<file path="src/rtl/branch_amend_pkg.sv">
// Shared constants and lane-slice helpers for the
// multi-lane branch amend stage.
package branch_amend_pkg;

  localparam int NEED_REPAIR  = 0;
  localparam int REPAIR_W_DEF = 4;
  localparam int CKPT_W_DEF   = 8;

  function automatic int lane_lo(input int lane,
                                 input int w);
    return lane * w;
  endfunction

endpackage

</file>
<file path="src/rtl/bra_oldest_sel.sv">
// Picks the oldest (lowest index) requesting lane:
// one-hot, encoded index and any-request flag.
module bra_oldest_sel #(
  parameter int N  = 2,
  parameter int SW = (N > 1) ? $clog2(N) : 1
) (
  input  logic [N-1:0]  req,
  output logic [N-1:0]  onehot,
  output logic [SW-1:0] idx,
  output logic          any
);

  logic found;

  // first requester wins
  always_comb begin
    onehot = '0;
    idx    = '0;
    found  = 1'b0;
    for (int i = 0; i < N; i++) begin
      if (req[i] && !found) begin
        onehot[i] = 1'b1;
        idx       = SW'(i);
        found     = 1'b1;
      end
    end
    any = |req;
  end

endmodule

</file>
<file path="src/rtl/multi_lane_branch_amend.sv">
// PREMEM stage register for an N-lane bundle: picks the
// oldest mispredicted branch and redirects once per bundle.
module multi_lane_branch_amend
  import branch_amend_pkg::*;
#(
  parameter int N_LANE   = 2,
  parameter int ADDR_W   = 32,
  parameter int GPR_W    = 5,
  parameter int CKPT_W   = CKPT_W_DEF,
  parameter int REPAIR_W = REPAIR_W_DEF,
  parameter int DS_KEEP  = 1,
  parameter int CNT_W    = 32
) (
  input  logic                       clk,
  input  logic                       rst,
  input  logic                       exc_occur_i,
  input  logic                       exc_mem_seg_i,
  input  logic                       mem_has_risk_i,
  input  logic                       in_valid_i,
  input  logic [N_LANE-1:0]          in_lane_vld_i,
  input  logic [N_LANE*GPR_W-1:0]    in_write_num_i,
  input  logic [N_LANE*ADDR_W-1:0]   in_vaddr_i,
  input  logic [N_LANE*ADDR_W-1:0]   in_alu_res_i,
  input  logic [N_LANE*ADDR_W-1:0]   in_corr_dest_i,
  input  logic [N_LANE-1:0]          in_corr_take_i,
  input  logic [N_LANE*REPAIR_W-1:0] in_repair_i,
  input  logic [N_LANE*CKPT_W-1:0]   in_ckpt_i,
  input  logic                       premem_allowin_i,
  output logic                       ok_to_change_o,
  output logic                       out_valid_o,
  output logic [N_LANE-1:0]          out_lane_vld_o,
  output logic [N_LANE*GPR_W-1:0]    out_write_num_o,
  output logic [N_LANE*ADDR_W-1:0]   out_vaddr_o,
  output logic [N_LANE*ADDR_W-1:0]   out_alu_res_o,
  output logic                       flush_o,
  output logic [ADDR_W-1:0]          err_vaddr_o,
  output logic [ADDR_W-1:0]          corr_dest_o,
  output logic                       corr_take_o,
  output logic [REPAIR_W-1:0]        repair_o,
  output logic [CKPT_W-1:0]          ckpt_o,
  output logic [CNT_W-1:0]           mispred_cnt_o
);

  localparam int SW = (N_LANE > 1) ? $clog2(N_LANE) : 1;

  logic                       has_data_q;
  logic                       had_flush_q;
  logic [N_LANE-1:0]          lane_vld_q;
  logic [N_LANE*GPR_W-1:0]    wnum_q;
  logic [N_LANE*ADDR_W-1:0]   vaddr_q;
  logic [N_LANE*ADDR_W-1:0]   alu_q;
  logic [N_LANE*ADDR_W-1:0]   dest_q;
  logic [N_LANE-1:0]          take_q;
  logic [N_LANE*REPAIR_W-1:0] repair_q;
  logic [N_LANE*CKPT_W-1:0]   ckpt_q;
  logic [CNT_W-1:0]           cnt_q;

  logic [N_LANE-1:0] rep;
  logic [N_LANE-1:0] sel_oh;
  logic [SW-1:0]     sel_idx;
  logic              any_rep;
  logic              exc;
  logic              ready;
  logic              load;
  logic              clr;

  for (genvar g = 0; g < N_LANE; g++) begin : g_rep
    assign rep[g] = lane_vld_q[g]
      & repair_q[lane_lo(g, REPAIR_W) + NEED_REPAIR];
  end

  bra_oldest_sel #(
    .N  (N_LANE),
    .SW (SW)
  ) u_sel (
    .req    (rep),
    .onehot (sel_oh),
    .idx    (sel_idx),
    .any    (any_rep)
  );

  assign exc   = exc_occur_i & exc_mem_seg_i;
  assign ready = !(mem_has_risk_i & any_rep);

  assign ok_to_change_o = !has_data_q | ready;
  assign flush_o = has_data_q & any_rep
    & !mem_has_risk_i & !had_flush_q & !exc;
  assign out_valid_o = has_data_q & ready
    & premem_allowin_i & !exc;

  assign load = premem_allowin_i & in_valid_i
    & !flush_o & !exc;
  assign clr = exc | (premem_allowin_i
    & !(in_valid_i & !flush_o));

  assign out_write_num_o = wnum_q;
  assign out_vaddr_o     = vaddr_q;
  assign out_alu_res_o   = alu_q;
  assign mispred_cnt_o   = cnt_q;

  // one-hot AND-OR mux of the selected branch
  always_comb begin
    err_vaddr_o = '0;
    corr_dest_o = '0;
    corr_take_o = 1'b0;
    repair_o    = '0;
    ckpt_o      = '0;
    for (int i = 0; i < N_LANE; i++) begin
      if (sel_oh[i]) begin
        err_vaddr_o |= vaddr_q[i*ADDR_W +: ADDR_W];
        corr_dest_o |= dest_q[i*ADDR_W +: ADDR_W];
        corr_take_o |= take_q[i];
        repair_o |= repair_q[i*REPAIR_W +: REPAIR_W];
        ckpt_o |= ckpt_q[i*CKPT_W +: CKPT_W];
      end
    end
  end

  // lanes younger than branch (+ delay slot) die
  always_comb begin
    out_lane_vld_o = '0;
    for (int i = 0; i < N_LANE; i++) begin
      out_lane_vld_o[i] = lane_vld_q[i]
        & has_data_q & ready
        & (!any_rep
           || i <= int'(sel_idx) + DS_KEEP);
    end
  end

  // stage register and flush-once flag
  always_ff @(posedge clk or negedge rst) begin
    if (!rst) begin
      has_data_q  <= 1'b0;
      had_flush_q <= 1'b0;
      lane_vld_q  <= '0;
      wnum_q      <= '0;
      vaddr_q     <= '0;
      alu_q       <= '0;
      dest_q      <= '0;
      take_q      <= '0;
      repair_q    <= '0;
      ckpt_q      <= '0;
    end else if (clr) begin
      has_data_q  <= 1'b0;
      had_flush_q <= 1'b0;
      lane_vld_q  <= '0;
    end else if (load) begin
      has_data_q  <= 1'b1;
      had_flush_q <= 1'b0;
      lane_vld_q  <= in_lane_vld_i;
      wnum_q      <= in_write_num_i;
      vaddr_q     <= in_vaddr_i;
      alu_q       <= in_alu_res_i;
      dest_q      <= in_corr_dest_i;
      take_q      <= in_corr_take_i;
      repair_q    <= in_repair_i;
      ckpt_q      <= in_ckpt_i;
    end else if (flush_o) begin
      had_flush_q <= 1'b1;
    end
  end

  // saturating redirect counter
  always_ff @(posedge clk or negedge rst) begin
    if (!rst) begin
      cnt_q <= '0;
    end else if (flush_o && cnt_q != '1) begin
      cnt_q <= cnt_q + CNT_W'(1);
    end
  end

endmodule

</file>
<file path="config.mk">
export PLATFORM = asap7
export DESIGN_NAME = multi_lane_branch_amend
export DESIGN_NICKNAME = d
export VERILOG_FILES = /design/src/rtl/branch_amend_pkg.sv /design/src/rtl/bra_oldest_sel.sv /design/src/rtl/multi_lane_branch_amend.sv
export SDC_FILE = /design/constraint.sdc
export NUM_CORES = 1
export LEC_CHECK = 0
export ABC_AREA = 1
export BUFFER_PORTS_ARGS = -buffer_cell BUFx2_ASAP7_75t_R
export CAP_MARGIN = 5
export CORE_UTILIZATION = 50
export CORNER = BC
export DETAILED_ROUTE_END_ITERATION = 6
export PLACE_DENSITY = 0.79
export SYNTH_ARGS = -nofsm -noshare
export SYNTH_HDL_FRONTEND = slang
export SYNTH_HIERARCHICAL = 1
export SYNTH_MINIMUM_KEEP_SIZE = 0
export SYNTH_SLANG_ARGS = --single-unit
</file>
<file path="constraint.sdc">
# times in ps, capacitances in fF
create_clock -name clk -period 397 [get_ports clk]
set_input_delay 59.55 -clock clk [delete_from_list [all_inputs] [get_ports clk]]
set_output_delay 59.55 -clock clk [all_outputs]
set_load 0.5 [all_outputs]
</file>
# Yosys cells after proc, flatten, opt, wreduce, memory -nomap -nowiden
# Cells that the tools add are included.
word_totals:
  reg_bits: 264
  inputBits: 237
  word_cells: 82
classes:
  n_addsub: 2
  magnitude_cmp: 2
  eq_ne: 1
  muxes: 19
  bitwise: 30
  reduce_logical: 17
op_table:
  columns: ["cell", "n"]
  rows:
  - ["32-bit two-way mux", 4]
  - ["32-bit OR", 2]
  - ["32-bit by 1-bit adder with 32-bit output, second input constant", 1]
  - ["1-bit by 32-bit less-or-equal comparator with 1-bit output, first input constant", 1]
  - ["32-bit inequality test, second input constant", 1]
  - ["1-bit bitwise AND", 22]
  - ["8-bit two-way mux", 2]
  - ["1-bit zero test", 9]
  - ["1-bit two-way mux", 9]
  - ["4-bit two-way mux", 2]
  - ["8-bit OR", 1]
  - ["2-bit two-way mux", 2]
  - ["4-bit OR", 1]
  - ["1-bit OR", 3]
  - ["3-bit nonzero test", 1]
  - ["1-bit by 1-bit adder with 2-bit output, second input constant", 1]
  - ["1-bit by 2-bit less-or-equal comparator with 1-bit output, first input constant", 1]
  - ["1-bit logical AND", 2]
  - ["1-bit logical OR", 2]
  - ["2-bit AND reduction", 1]
  - ["2-bit nonzero test", 1]
  - ["2-bit OR reduction", 1]
  - ["1-bit inverter", 1]

# Depth between registers and ports, before layout
# Gate-level depths: netlist of the first run.
depth:
  word_depth: 13
  depth_mapped: 11
  ltp_nobuf: 10

# Cells and area by module
# The synthesis of the first run kept the hierarchy.
modules_own_cells:
  columns: ["mod", "instances", "cells_each", "area_each_um2"]
  rows:
  - ["multi_lane_branch_amend", 1, 1412, 194.818]
  - ["bra_oldest_sel", 1, 6, 0.554]

# Least setup slack after synthesis of the first run
# No wires, ideal clock.
synth_timing:
  kind: "reg2out"
  from: "reg lane_vld_q[1]"
  to: "out corr_dest_o[10]"
  t_arrival_ps: 149.3
  required_ps: 337.4
  slack_ps: 188.1
  stages_incl_launch_ff: 8
  path_buffers: 3
  path_cell_list: "DFFASRHQNx1 -> NOR2x1 -> INVx2 -> NOR2x2 -> BUFx2 -> BUFx2 -> BUFx2 -> AO22x1"
synth_via:
  elab_chain_cells: 4
synth_rtl:
  columns: ["item", "line_no", "text"]
  rows:
  - ["from (decl)", "multi_lane_branch_amend.sv:48", "logic [N_LANE-1:0] lane_vld_q;"]
  - ["from (signal assigned)", "multi_lane_branch_amend.sv:150", "lane_vld_q <= in_lane_vld_i;"]
  - ["1-bit bitwise AND", "multi_lane_branch_amend.sv:69", "& repair_q[lane_lo(g, REPAIR_W) + NEED_REPAIR];"]
  - ["named net rep[1]", "multi_lane_branch_amend.sv:58", "logic [N_LANE-1:0] rep;"]
  - ["1-bit logical AND", "bra_oldest_sel.sv:21", "if (req[i] && !found) begin"]
  - ["1-bit two-way mux", null, null]
  - ["named net sel_idx", "multi_lane_branch_amend.sv:60", "logic [SW-1:0] sel_idx;"]
  - ["32-bit two-way mux", "multi_lane_branch_amend.sv:109", "if (sel_oh[i]) begin"]
  - ["to (decl)", "multi_lane_branch_amend.sv:37", "output logic [ADDR_W-1:0] corr_dest_o,"]
# The timed path passes the listed nets, and every way through them passes these cells.

# Final worst setup path of the first run
layout_timing:
  from: "reg lane_vld_q[0]"
  to: "reg dest_q[49]"
layout_via:
  elab_chain_cells: 13
layout_rtl:
  columns: ["item", "line_no", "text"]
  rows:
  - ["1-bit bitwise AND (*)", "multi_lane_branch_amend.sv:69", null]
  - ["named net rep[0]", "multi_lane_branch_amend.sv:58", null]
  - ["2-bit OR reduction (*)", "bra_oldest_sel.sv:27", "any = |req;"]
  - ["named net any_rep", "multi_lane_branch_amend.sv:61", "logic any_rep;"]
  - ["1-bit bitwise AND (*)", "multi_lane_branch_amend.sv:86", "assign flush_o = has_data_q & any_rep"]
  - ["1-bit bitwise AND (*) (3 in series)", "multi_lane_branch_amend.sv:87", "& !mem_has_risk_i & !had_flush_q & !exc;"]
  - ["1-bit zero test (*)", "multi_lane_branch_amend.sv:92, multi_lane_branch_amend.sv:94", null]
  - ["1-bit bitwise AND", "multi_lane_branch_amend.sv:94", "& !(in_valid_i & !flush_o));"]
  - ["1-bit zero test", "multi_lane_branch_amend.sv:94", null]
  - ["1-bit bitwise AND", "multi_lane_branch_amend.sv:94", null]
  - ["1-bit OR", "multi_lane_branch_amend.sv:93", "assign clr = exc | (premem_allowin_i"]
  - ["1-bit inverter (no source line)", null, null]
  - ["2-bit AND reduction (no source line) (*)", null, null]
  - ["to (signal assigned)", "multi_lane_branch_amend.sv:154", "dest_q <= in_corr_dest_i;"]
  - ["to (decl)", "multi_lane_branch_amend.sv:52", "logic [N_LANE*ADDR_W-1:0] dest_q;"]
# The timed path passes the listed nets; every way through them passes the cells marked *.
# A chain may end at the register's enable or synchronous reset.

==> flow_metrics.env, run 1 <==
export IMPL_r2r_cells=9
export IMPL_cp_max_fo=96
export IMPL_firstDrtPassIters=4
export IMPL_post_dp_hpwl_mm=3.894
export IMPL_tightest_slew_ps=348.8
export IMPL_clkTransAtPathRegs_ps=12
export IMPL_cts_buffers=30
export IMPL_maxSlewViolCount=41
export IMPL_drc=0
export IMPL_grt_pass1_wl_mm=7.981
export IMPL_rows=72
export IMPL_maxSlewHeadroom_pct=-8.989
export IMPL_critical_path_top_delay_family="simple AND/OR/NAND/NOR gates"
export IMPL_skew_ps=5.751
export IMPL_wirelength_mm=5.482
export IMPL_cp_start_kind="register"
export IMPL_outcome="finished, violations left"
export IMPL_syn_avg_cell_area_sq_um=0.1378
export IMPL_seq_area_sq_um=100.1
export IMPL_ioPinCount=489
export IMPL_synth_area_sq_um=195.4
export IMPL_yosysSeqAreaShare_pct=51.22
export IMPL_cts_max_level=1
export IMPL_wl_per_cell_um=2.249
export IMPL_area_growth_pct=33.09
export IMPL_cts_sinks=264
export IMPL_clk_latency_ps=75
export IMPL_hold_path_cell_count=3
export IMPL_die_area_sq_um=473.8
export IMPL_hold_class="in2reg"
export IMPL_fin_setup_tns_ps=0
export IMPL_grt_overflow=0
export IMPL_ys_flop_type="DFFASRHQNx1"
export IMPL_multi_input_area_sq_um=74.96
export IMPL_synth_compound_area_share_pct=17.26
export IMPL_cp_arrival_ps=399
export IMPL_port_buffers=488
export IMPL_finalHoldViolCount=0
export IMPL_synth_cell_type_count=28
export IMPL_diodes=0
export IMPL_nFillCells=1865
export IMPL_rsz0062_at_grt="no"
export IMPL_slowest_stage="AND3x1"
export IMPL_yosys_warnings=33
export IMPL_hold_worst_slack_ps=4.464
export IMPL_globalplace_congestion=0.6151
export IMPL_clockBufferDepth=3
export IMPL_finalSetupViolCount=0
export IMPL_synthXorXnorAreaFrac_pct=1.560
export IMPL_via_per_inst=6.934
export IMPL_fmax_ghz=2.935
export IMPL_cts_tree="built"
export IMPL_vias=16905
export IMPL_fin_util_pct=67.86
export IMPL_drv_cap=0
export IMPL_grt_max_degree=112
export IMPL_start_util_pct=50.99
export IMPL_die_w_um=21.77
export IMPL_netlist_instances=1418
export IMPL_ir_drop_uv=3173
export IMPL_crit_cells=9
export IMPL_period_share_pct=85.82
export IMPL_drt_iter0_drc=460
export IMPL_path_cells="NOR2x1 -> INVx2 -> NAND2x2 -> NAND2x1 -> NOR2x1 -> INVx4 -> BUFx6f -> AND3x1 -> AO21x1"
export IMPL_fin_nets=2509
export IMPL_grt_pass1_vias=14479
export IMPL_slowest_delay_ps=46
export IMPL_drtAntennaViolNets=0
export IMPL_root_buffer="BUFx4"
export IMPL_path_class="reg2reg"
export IMPL_power_density_nw_per_um2=9826
export IMPL_required_ps=456
export IMPL_cp_common_cell="NOR2x1"
export IMPL_synth_seq_cells=264
export IMPL_synthSimpleGateAreaFrac_pct=19.46
export IMPL_power_total_uw=2555
export IMPL_end_kind="register"
export IMPL_fp_dieH_um=21.77
export IMPL_core_area_sq_um=383.2
export IMPL_cts_setup_buffers=0
export IMPL_async_flop_share_pct=100.0
export IMPL_grt_use_total_pct=12.98
export IMPL_violations="slew limit"
export IMPL_p_leak_uw=0.1234
export IMPL_synth_comb_area_leader="simple AND/OR/NAND/NOR gates"
export IMPL_crit_buf_inv=3
export IMPL_synth_fa_ha_area_share_pct=0
export IMPL_drive_gt1_share_pct=33.78
export IMPL_timing_final_crit_period_ps=340.7
## Yosys cell counts (4+ instances only)
master       count  area share (%)
BUFx2           68             2.5
NOR2x1          71             3.2
NOR2x2           7            0.52
INVx1          276             6.2
OAI21x1         13            0.78
DFFASRHQNx1    264              51
XOR2x2          18             1.5
AND2x2          16            0.72
NAND2x1         68             3.0
AO22x1          77             5.2
BUFx6f           5            0.37
NOR3x1           8            0.66
INVx2            4            0.12
AOI21x1         14            0.84
AO21x1         229              10
AND3x1         231              10
NAND2x2          8            0.60
BUFx3           27             1.2
## report_power, final
group          leakage (uW)  internal [uW]  switching, uW
sequential           0.0299            972           59.9
combinational        0.0870            338            347
clock               0.00655            488            350
## layout make-up
type                            instances  share of cell area (%)
Sequential cell                       264                   38.49
Multi-Input combinational cell        772                   28.83
Timing Repair Buffer                  660                   18.86
Inverter                              280                   4.744
Tie cell                              264                   4.441
Clock buffer                           54                   3.022
Tap cell                              144                   1.615
## per-stage QoR
| step | area (sq um) | setup WS [ps] | instances |
|---|---|---|---|
| 2_1_floorplan | 206.9 | 188.1 | 1681 |
| 3_3_place_gp | 240.9 | 106.5 | 2229 |
| 3_5_place_dp | 240.9 | 104.2 | 2229 |
| 4_1_cts | 249.5 | 72.48 | 2294 |
| 5_1_grt | 260.0 | 44.78 | 2438 |
| 6_report | 260.0 | 56.30 | 2438 |
## sequential cells by signal, indices dropped and copies added (netlist names)
| register | flops |
|---|---|
| ckpt_q | 16 |
| dest_q | 64 |
| had_flush_q | 1 |
| has_data_q | 1 |
| lane_vld_q | 2 |
| mispred_cnt_o | 32 |
| out_alu_res_o | 64 |
| out_vaddr_o | 64 |
| out_write_num_o | 10 |
| repair_q | 8 |
| take_q | 2 |
## tightest hold or removal path, stage by stage
cell and delay (ps):
BUFx2 11, AND3x1 10, AO21x1 12
## cell usage in the layout, fill, tap and decap left out, types with 8 or more instances in the layout
cell	count
AND2x2	16
AND3x1	230
AO21x1	229
AO22x1	77
AOI21x1	14
BUFx2	656
BUFx6f	11
BUFx8	36
DFFASRHQNx1	264
INVx1	276
NAND2x1	67
NAND2x2	9
NOR2x1	71
NOR3x1	8
OAI21x1	13
TIEHIx1	264
XOR2x2	18
## layer usage
| layer | vias up | global-route usage, % | part of all wire, % | wire (um) |
|---|---|---|---|---|
| M2 | 8871 | 29.30 | 30 | 1662 |
| M7 | - | 0 | 0 | 0 |
| M6 | 0 | 0 | 0.018 | 1 |
| M3 | 1666 | 23.66 | 46 | 2541 |
| M5 | 2 | 5.975 | 6.7 | 369 |
| M1 | 5999 | - | - | - |
| M4 | 367 | 5.769 | 17 | 906 |
## timing repair
action | in CTS | in global routing
hold endpoints to repair | 11 | 160
hold buffers | 11 | 144
gates resized for setup | 0 | 0
## worst paths after layout
path | start | endpoint | slack [ps]
max | lane_vld_q[0] | dest_q[49] | 56
min | in_vaddr_i[29] | out_vaddr_o[29] | 4
max reg2reg | lane_vld_q[0] | dest_q[49] | 56
min reg2reg | mispred_cnt_o[31] | mispred_cnt_o[31] | 43
max in group asynchronous | rst | repair_q[6] | 272
min in group asynchronous | rst | out_alu_res_o[53] | 6
## logic make-up after synthesis
| family | after synthesis |
|---|---|
| compound gates | 337 |
| other cells | 1 |
| simple gates | 416 |
| buf+inv | 381 |
| flops | 264 |
| xor+xnor | 19 |
Note: power is estimated with default switching activity, not from simulation.
==> run 2, diff against run 1 <==
--- a/config.mk
+++ b/config.mk
@@ -11,6 +11,7 @@
 export CORE_UTILIZATION = 50
 export CORNER = BC
 export DETAILED_ROUTE_END_ITERATION = 6
+export GPL_ROUTABILITY_DRIVEN = 0
 export PLACE_DENSITY = 0.79
 export SYNTH_ARGS = -nofsm -noshare
 export SYNTH_HDL_FRONTEND = slang
==> constraint.sdc (replaced) <==
# times in ps, capacitances in fF
create_clock -name clk -period 400 [get_ports clk]
set_input_delay 60 -clock clk [delete_from_list [all_inputs] [get_ports clk]]
set_output_delay 60 -clock clk [all_outputs]
set_load 1 [all_outputs]
==> run 2 against run 1 <==
The flow now finishes without violations. Sequential power about the same. Clock skew is 1.0 ps higher. Wire length grew 1.0%.
==> flow_metrics.env, run 2 (synthesis results as in run 1) <==
export IMPL_outcome="complete, no violations"
export IMPL_grt_pass1_wl_mm=7.991
export IMPL_rows=72
export IMPL_grt_overflow=0
export IMPL_fin_setup_tns_ps=0
export IMPL_nFillCells=1884
export IMPL_p_leak_uw=0.1233
export IMPL_start_util_pct=50.99
export IMPL_maxSlewHeadroom_pct=5.898
export IMPL_die_area_sq_um=473.8
export IMPL_ctsHoldBuffers=9
export IMPL_cts_max_level=1
export IMPL_cts_setup_buffers=0
export IMPL_drc=0
export IMPL_post_dp_hpwl_mm=3.888
export IMPL_cp_arrival_ps=287
export IMPL_drt_iter0_drc=383
export IMPL_cts_buffers=30
export IMPL_skew_ps=6.755
export IMPL_grt_use_total_pct=13.01
export IMPL_seq_area_sq_um=100.1
export IMPL_final_cell_mix="BUFx2 (658), INVx1 (276), DFFASRHQNx1 (264), TIEHIx1 (264), AND3x1 (230)"
export IMPL_rsz0062_at_grt="no"
export IMPL_final_common_cell="BUFx2"
export IMPL_clkTransAtPathRegs_ps=13
export IMPL_drive_gt1_share_pct=33.90
export IMPL_cts_sinks=264
export IMPL_cp_max_fo=57
export IMPL_clockBufferDepth=3
export IMPL_period_share_pct=86.73
export IMPL_wl_per_cell_um=2.268
export IMPL_ir_drop_uv=3217
export IMPL_core_area_sq_um=383.2
export IMPL_hold_worst_slack_ps=3.940
export IMPL_grt_pass1_vias=14447
export IMPL_place_area_sq_um=240.6
export IMPL_fp_dieH_um=21.77
export IMPL_drtAntennaViolNets=0
export IMPL_worst_slack_ps=53.08
export IMPL_timing_final_crit_period_ps=346.9
export IMPL_ioPinCount=489
export IMPL_ctsResizeCount=0
export IMPL_required_ps=340
export IMPL_die_w_um=21.77
export IMPL_area_growth_pct=33.22
export IMPL_root_buffer="BUFx4"
export IMPL_diodes=0
export IMPL_fin_nets=2516
export IMPL_maxSlewViolCount=0
export IMPL_wirelength_mm=5.538
export IMPL_hold_path_cell_count=3
export IMPL_cp_start_kind="register"
export IMPL_tightest_slew_ps=301.1
export IMPL_r2r_cells=9
export IMPL_clk_latency_ps=78
export IMPL_vias=16958
export IMPL_grt_max_degree=131
export IMPL_via_per_inst=6.944
export IMPL_finalHoldViolCount=0
export IMPL_cts_tree="built"
export IMPL_dp_cells=2229
export IMPL_hold_class="in2reg"
export IMPL_final_area_sq_um=260.3
export IMPL_end_kind="output port"
export IMPL_port_buffers=488
export IMPL_drv_cap=0
export IMPL_multi_input_area_sq_um=74.96
export IMPL_path_class="reg2out"
export IMPL_power_density_nw_per_um2=9868
export IMPL_pre_cts_slack_ps=117.3
export IMPL_fmax_ghz=2.883
export IMPL_final_cells=2442
export IMPL_firstDrtPassIters=4
export IMPL_finalSetupViolCount=0
-- run 2: layout make-up --
class	count	share of cell area, %
Tie cell	264	4.436
Sequential cell	264	38.45
Clock buffer	51	3.036
Timing Repair Buffer	667	18.93
Tap cell	144	1.613
Inverter	280	4.739
Multi-Input combinational cell	772	28.80
-- run 2: worst max-delay path, stage by stage (launching register included) --
cell and delay [ps]:
DFFASRHQNx1 47, NOR2x1 14, INVx2 12, NOR2x2 23, BUFx6f 30, AO22x1 37, BUFx2 17
-- run 2: through the flow --
step / util (%) / power [uW]
floorplan: - / 1452
global placement: 62.79 / 1683
detailed placement: 62.79 / 1691
CTS: 65.02 / 2526
global route: 67.93 / 2639
finish: 67.93 / 2568
-- run 2: metal layers --
layer / wire length (um) / vias to the layer above / track usage, %
M2: 1630 / 8855 / 29.06
M6: 0 / 0 / 0
M7: 0 / - / 0
M1: - / 6010 / -
M3: 2627 / 1745 / 24.14
M5: 336 / 0 / 5.908
M4: 943 / 348 / 5.606
-- run 2: power by group --
part / internal, uW / switching [uW]
Combinational: 336 / 365
Clock: 497 / 347
Sequential: 965 / 58.8
Total: 1800 / 771
-- run 2: worst paths after layout --
path,to,startpoint,slack (ps)
worst max-delay path,err_vaddr_o[6],lane_vld_q[1],53
worst min-delay path,out_alu_res_o[28],in_alu_res_i[28],4
worst max register to register,dest_q[12],repair_q[0],74
worst min register to register,mispred_cnt_o[31],mispred_cnt_o[31],42
max in group asynchronous,mispred_cnt_o[27],rst,231
min in group asynchronous,out_alu_res_o[41],rst,7
==> run 3, diff against run 2 <==
--- a/config.mk
+++ b/config.mk
@@ -12,7 +12,8 @@
 export CORNER = BC
 export DETAILED_ROUTE_END_ITERATION = 6
 export GPL_ROUTABILITY_DRIVEN = 0
-export PLACE_DENSITY = 0.79
+export HOLD_SLACK_MARGIN = 15.0
+export PLACE_DENSITY = 0.82
 export SYNTH_ARGS = -nofsm -noshare
 export SYNTH_HDL_FRONTEND = slang
 export SYNTH_HIERARCHICAL = 1
==> run 3 against run 2 <==
The flow now finishes with violations (slew limit). Clock power up 3.6%. Die area unchanged. First-iteration DRC count up 42%. Global-route usage up 1.8 points.
==> flow_metrics.env, run 3 (synthesis results as in run 1) <==
export IMPL_rsz0062_at_grt="no"
export IMPL_seq_area_sq_um=100.1
export IMPL_final_cell_mix="BUFx2 (938), INVx1 (276), DFFASRHQNx1 (264), TIEHIx1 (264), AND3x1 (230)"
export IMPL_maxSlewViolCount=52
export IMPL_via_per_inst=6.960
export IMPL_ctsResizeCount=0
export IMPL_skew_ps=6.854
export IMPL_drc=0
export IMPL_diodes=0
export IMPL_grt_pass1_wl_mm=9.073
export IMPL_ir_drop_uv=3222
export IMPL_slowest_stage="DFFASRHQNx1"
export IMPL_violations="slew limit"
export IMPL_hold_start="in_vaddr_i[27]"
export IMPL_p_leak_uw=0.1368
export IMPL_firstDrtPassIters=4
export IMPL_clockBufferDepth=3
export IMPL_final_common_cell="BUFx2"
export IMPL_slowest_delay_ps=51
export IMPL_timing_rr_start="lane_vld_q[0]"
export IMPL_period_share_pct=87.95
export IMPL_place_area_sq_um=241.3
export IMPL_rows=72
export IMPL_fp_dieH_um=21.77
export IMPL_power_density_nw_per_um2=9534
export IMPL_wirelength_mm=6.448
export IMPL_end_kind="output port"
export IMPL_die_area_sq_um=473.8
export IMPL_worst_slack_ps=48.21
export IMPL_grt_pass1_vias=16831
export IMPL_die_w_um=21.77
export IMPL_cp_start_kind="register"
export IMPL_area_growth_pct=44.21
export IMPL_maxSlewHeadroom_pct=-14.73
export IMPL_path_class="reg2out"
export IMPL_post_dp_hpwl_mm=3.902
export IMPL_required_ps=340
export IMPL_wl_m3_mm=3.181
export IMPL_clk_latency_ps=78
export IMPL_cp_max_fo=58
export IMPL_drive_gt1_share_pct=41.24
export IMPL_drv_cap=0
export IMPL_worstSetupStartpoint="repair_q[4]"
export IMPL_grt_use_total_pct=14.80
export IMPL_cts_sinks=264
export IMPL_drtAntennaViolNets=0
export IMPL_multi_input_area_sq_um=74.96
export IMPL_fin_setup_tns_ps=0
export IMPL_hold_worst_slack_ps=18.15
export IMPL_wl_per_cell_um=2.363
export IMPL_vias=18995
export IMPL_cts_tree="built"
export IMPL_port_buffers=488
export IMPL_root_buffer="BUFx4"
export IMPL_wl_m2_mm=1.753
export IMPL_core_area_sq_um=383.2
export IMPL_tightest_slew_ps=367.2
export IMPL_ioPinCount=489
export IMPL_cts_buffers=30
export IMPL_finalHoldViolCount=0
export IMPL_outcome="finished, violations left"
export IMPL_grt_overflow=0
export IMPL_nFillCells=1475
export IMPL_finalSetupViolCount=0
export IMPL_cp_arrival_ps=292
export IMPL_path_cells="NOR2x1 -> INVx2 -> NOR2x2 -> AO22x1 -> BUFx2"
export IMPL_cts_max_level=1
export IMPL_start_util_pct=50.99
export IMPL_grt_max_degree=107
export IMPL_fin_nets=2801
export IMPL_final_area_sq_um=281.7
export IMPL_drt_iter0_drc=543
export IMPL_fmax_ghz=2.843
export IMPL_cts_setup_buffers=0
export IMPL_clkTransAtPathRegs_ps=14
export IMPL_hold_class="in2reg"
export IMPL_timing_final_crit_period_ps=351.8
export IMPL_wl_m4_mm=1.088
export IMPL_pre_cts_slack_ps=85.79
[run 3: changes by cell type in the layout (fill, tap and decap cells not counted), sizes merged]
cell / before / now
INV: 280 / 283
BUF: 718 / 1002
[run 3: worst paths after layout]
kind / end / slack, ps / depth (start not counted)
worst max-delay path: err_vaddr_o[10] / 48 / 5
worst min-delay path: out_vaddr_o[27] / 18 / 4
worst max register to register: dest_q[56] / 62 / 10
worst min register to register: mispred_cnt_o[31] / 42 / 1
max in group asynchronous: out_alu_res_o[44] / 231 / 4
min in group asynchronous: mispred_cnt_o[23] / 20 / 3
[run 3: layout make-up]
cell class / count / area share [%]
multi-input combinational: 772 / 26.60
inverter: 280 / 4.378
timing repair buffer: 952 / 25.01
tap: 144 / 1.490
clock inverter: 3 / 0.08280
tie: 264 / 4.099
sequential: 264 / 35.52
clock buffer: 50 / 2.820
[run 3: what timing repair did]
action | in CTS | in global routing
endpoints found under the setup margin | 0 | 0
hold endpoints to repair | 262 | 111
hold buffers | 332 | 111
[run 3: per-layer routing]
metal	global-route usage, %	share of wire, %
M2	31.87	27
M3	29.98	49
M4	5.361	17
M5	5.671	6.5
M6	0	0
M7	0	0.11
[run 3: through the flow]
step           instances  power [uW]  util [%]
6_report            2729        2686     73.53
5_1_grt             2729        2748     73.53
4_1_cts             2618        2623     71.42
3_5_place_dp        2233        1695     62.97
3_3_place_gp        2233        1686     62.97
2_1_floorplan       1681        1452         -
[run 3: power breakdown]
part	switching [uW]	leakage, uW	internal (uW)
logic	398	0.100	386
registers	63.7	0.0299	964
clock network	365	0.00698	509
total	827	0.137	1860
[run 3: worst max-delay path, delay by kind of cell (launching register included)]
kind	cells	cell delay (ps)
and+or+nand+nor	2	50
buffers and inverters	2	29
AOI/OAI and AO/OA	1	46
DFF	1	51
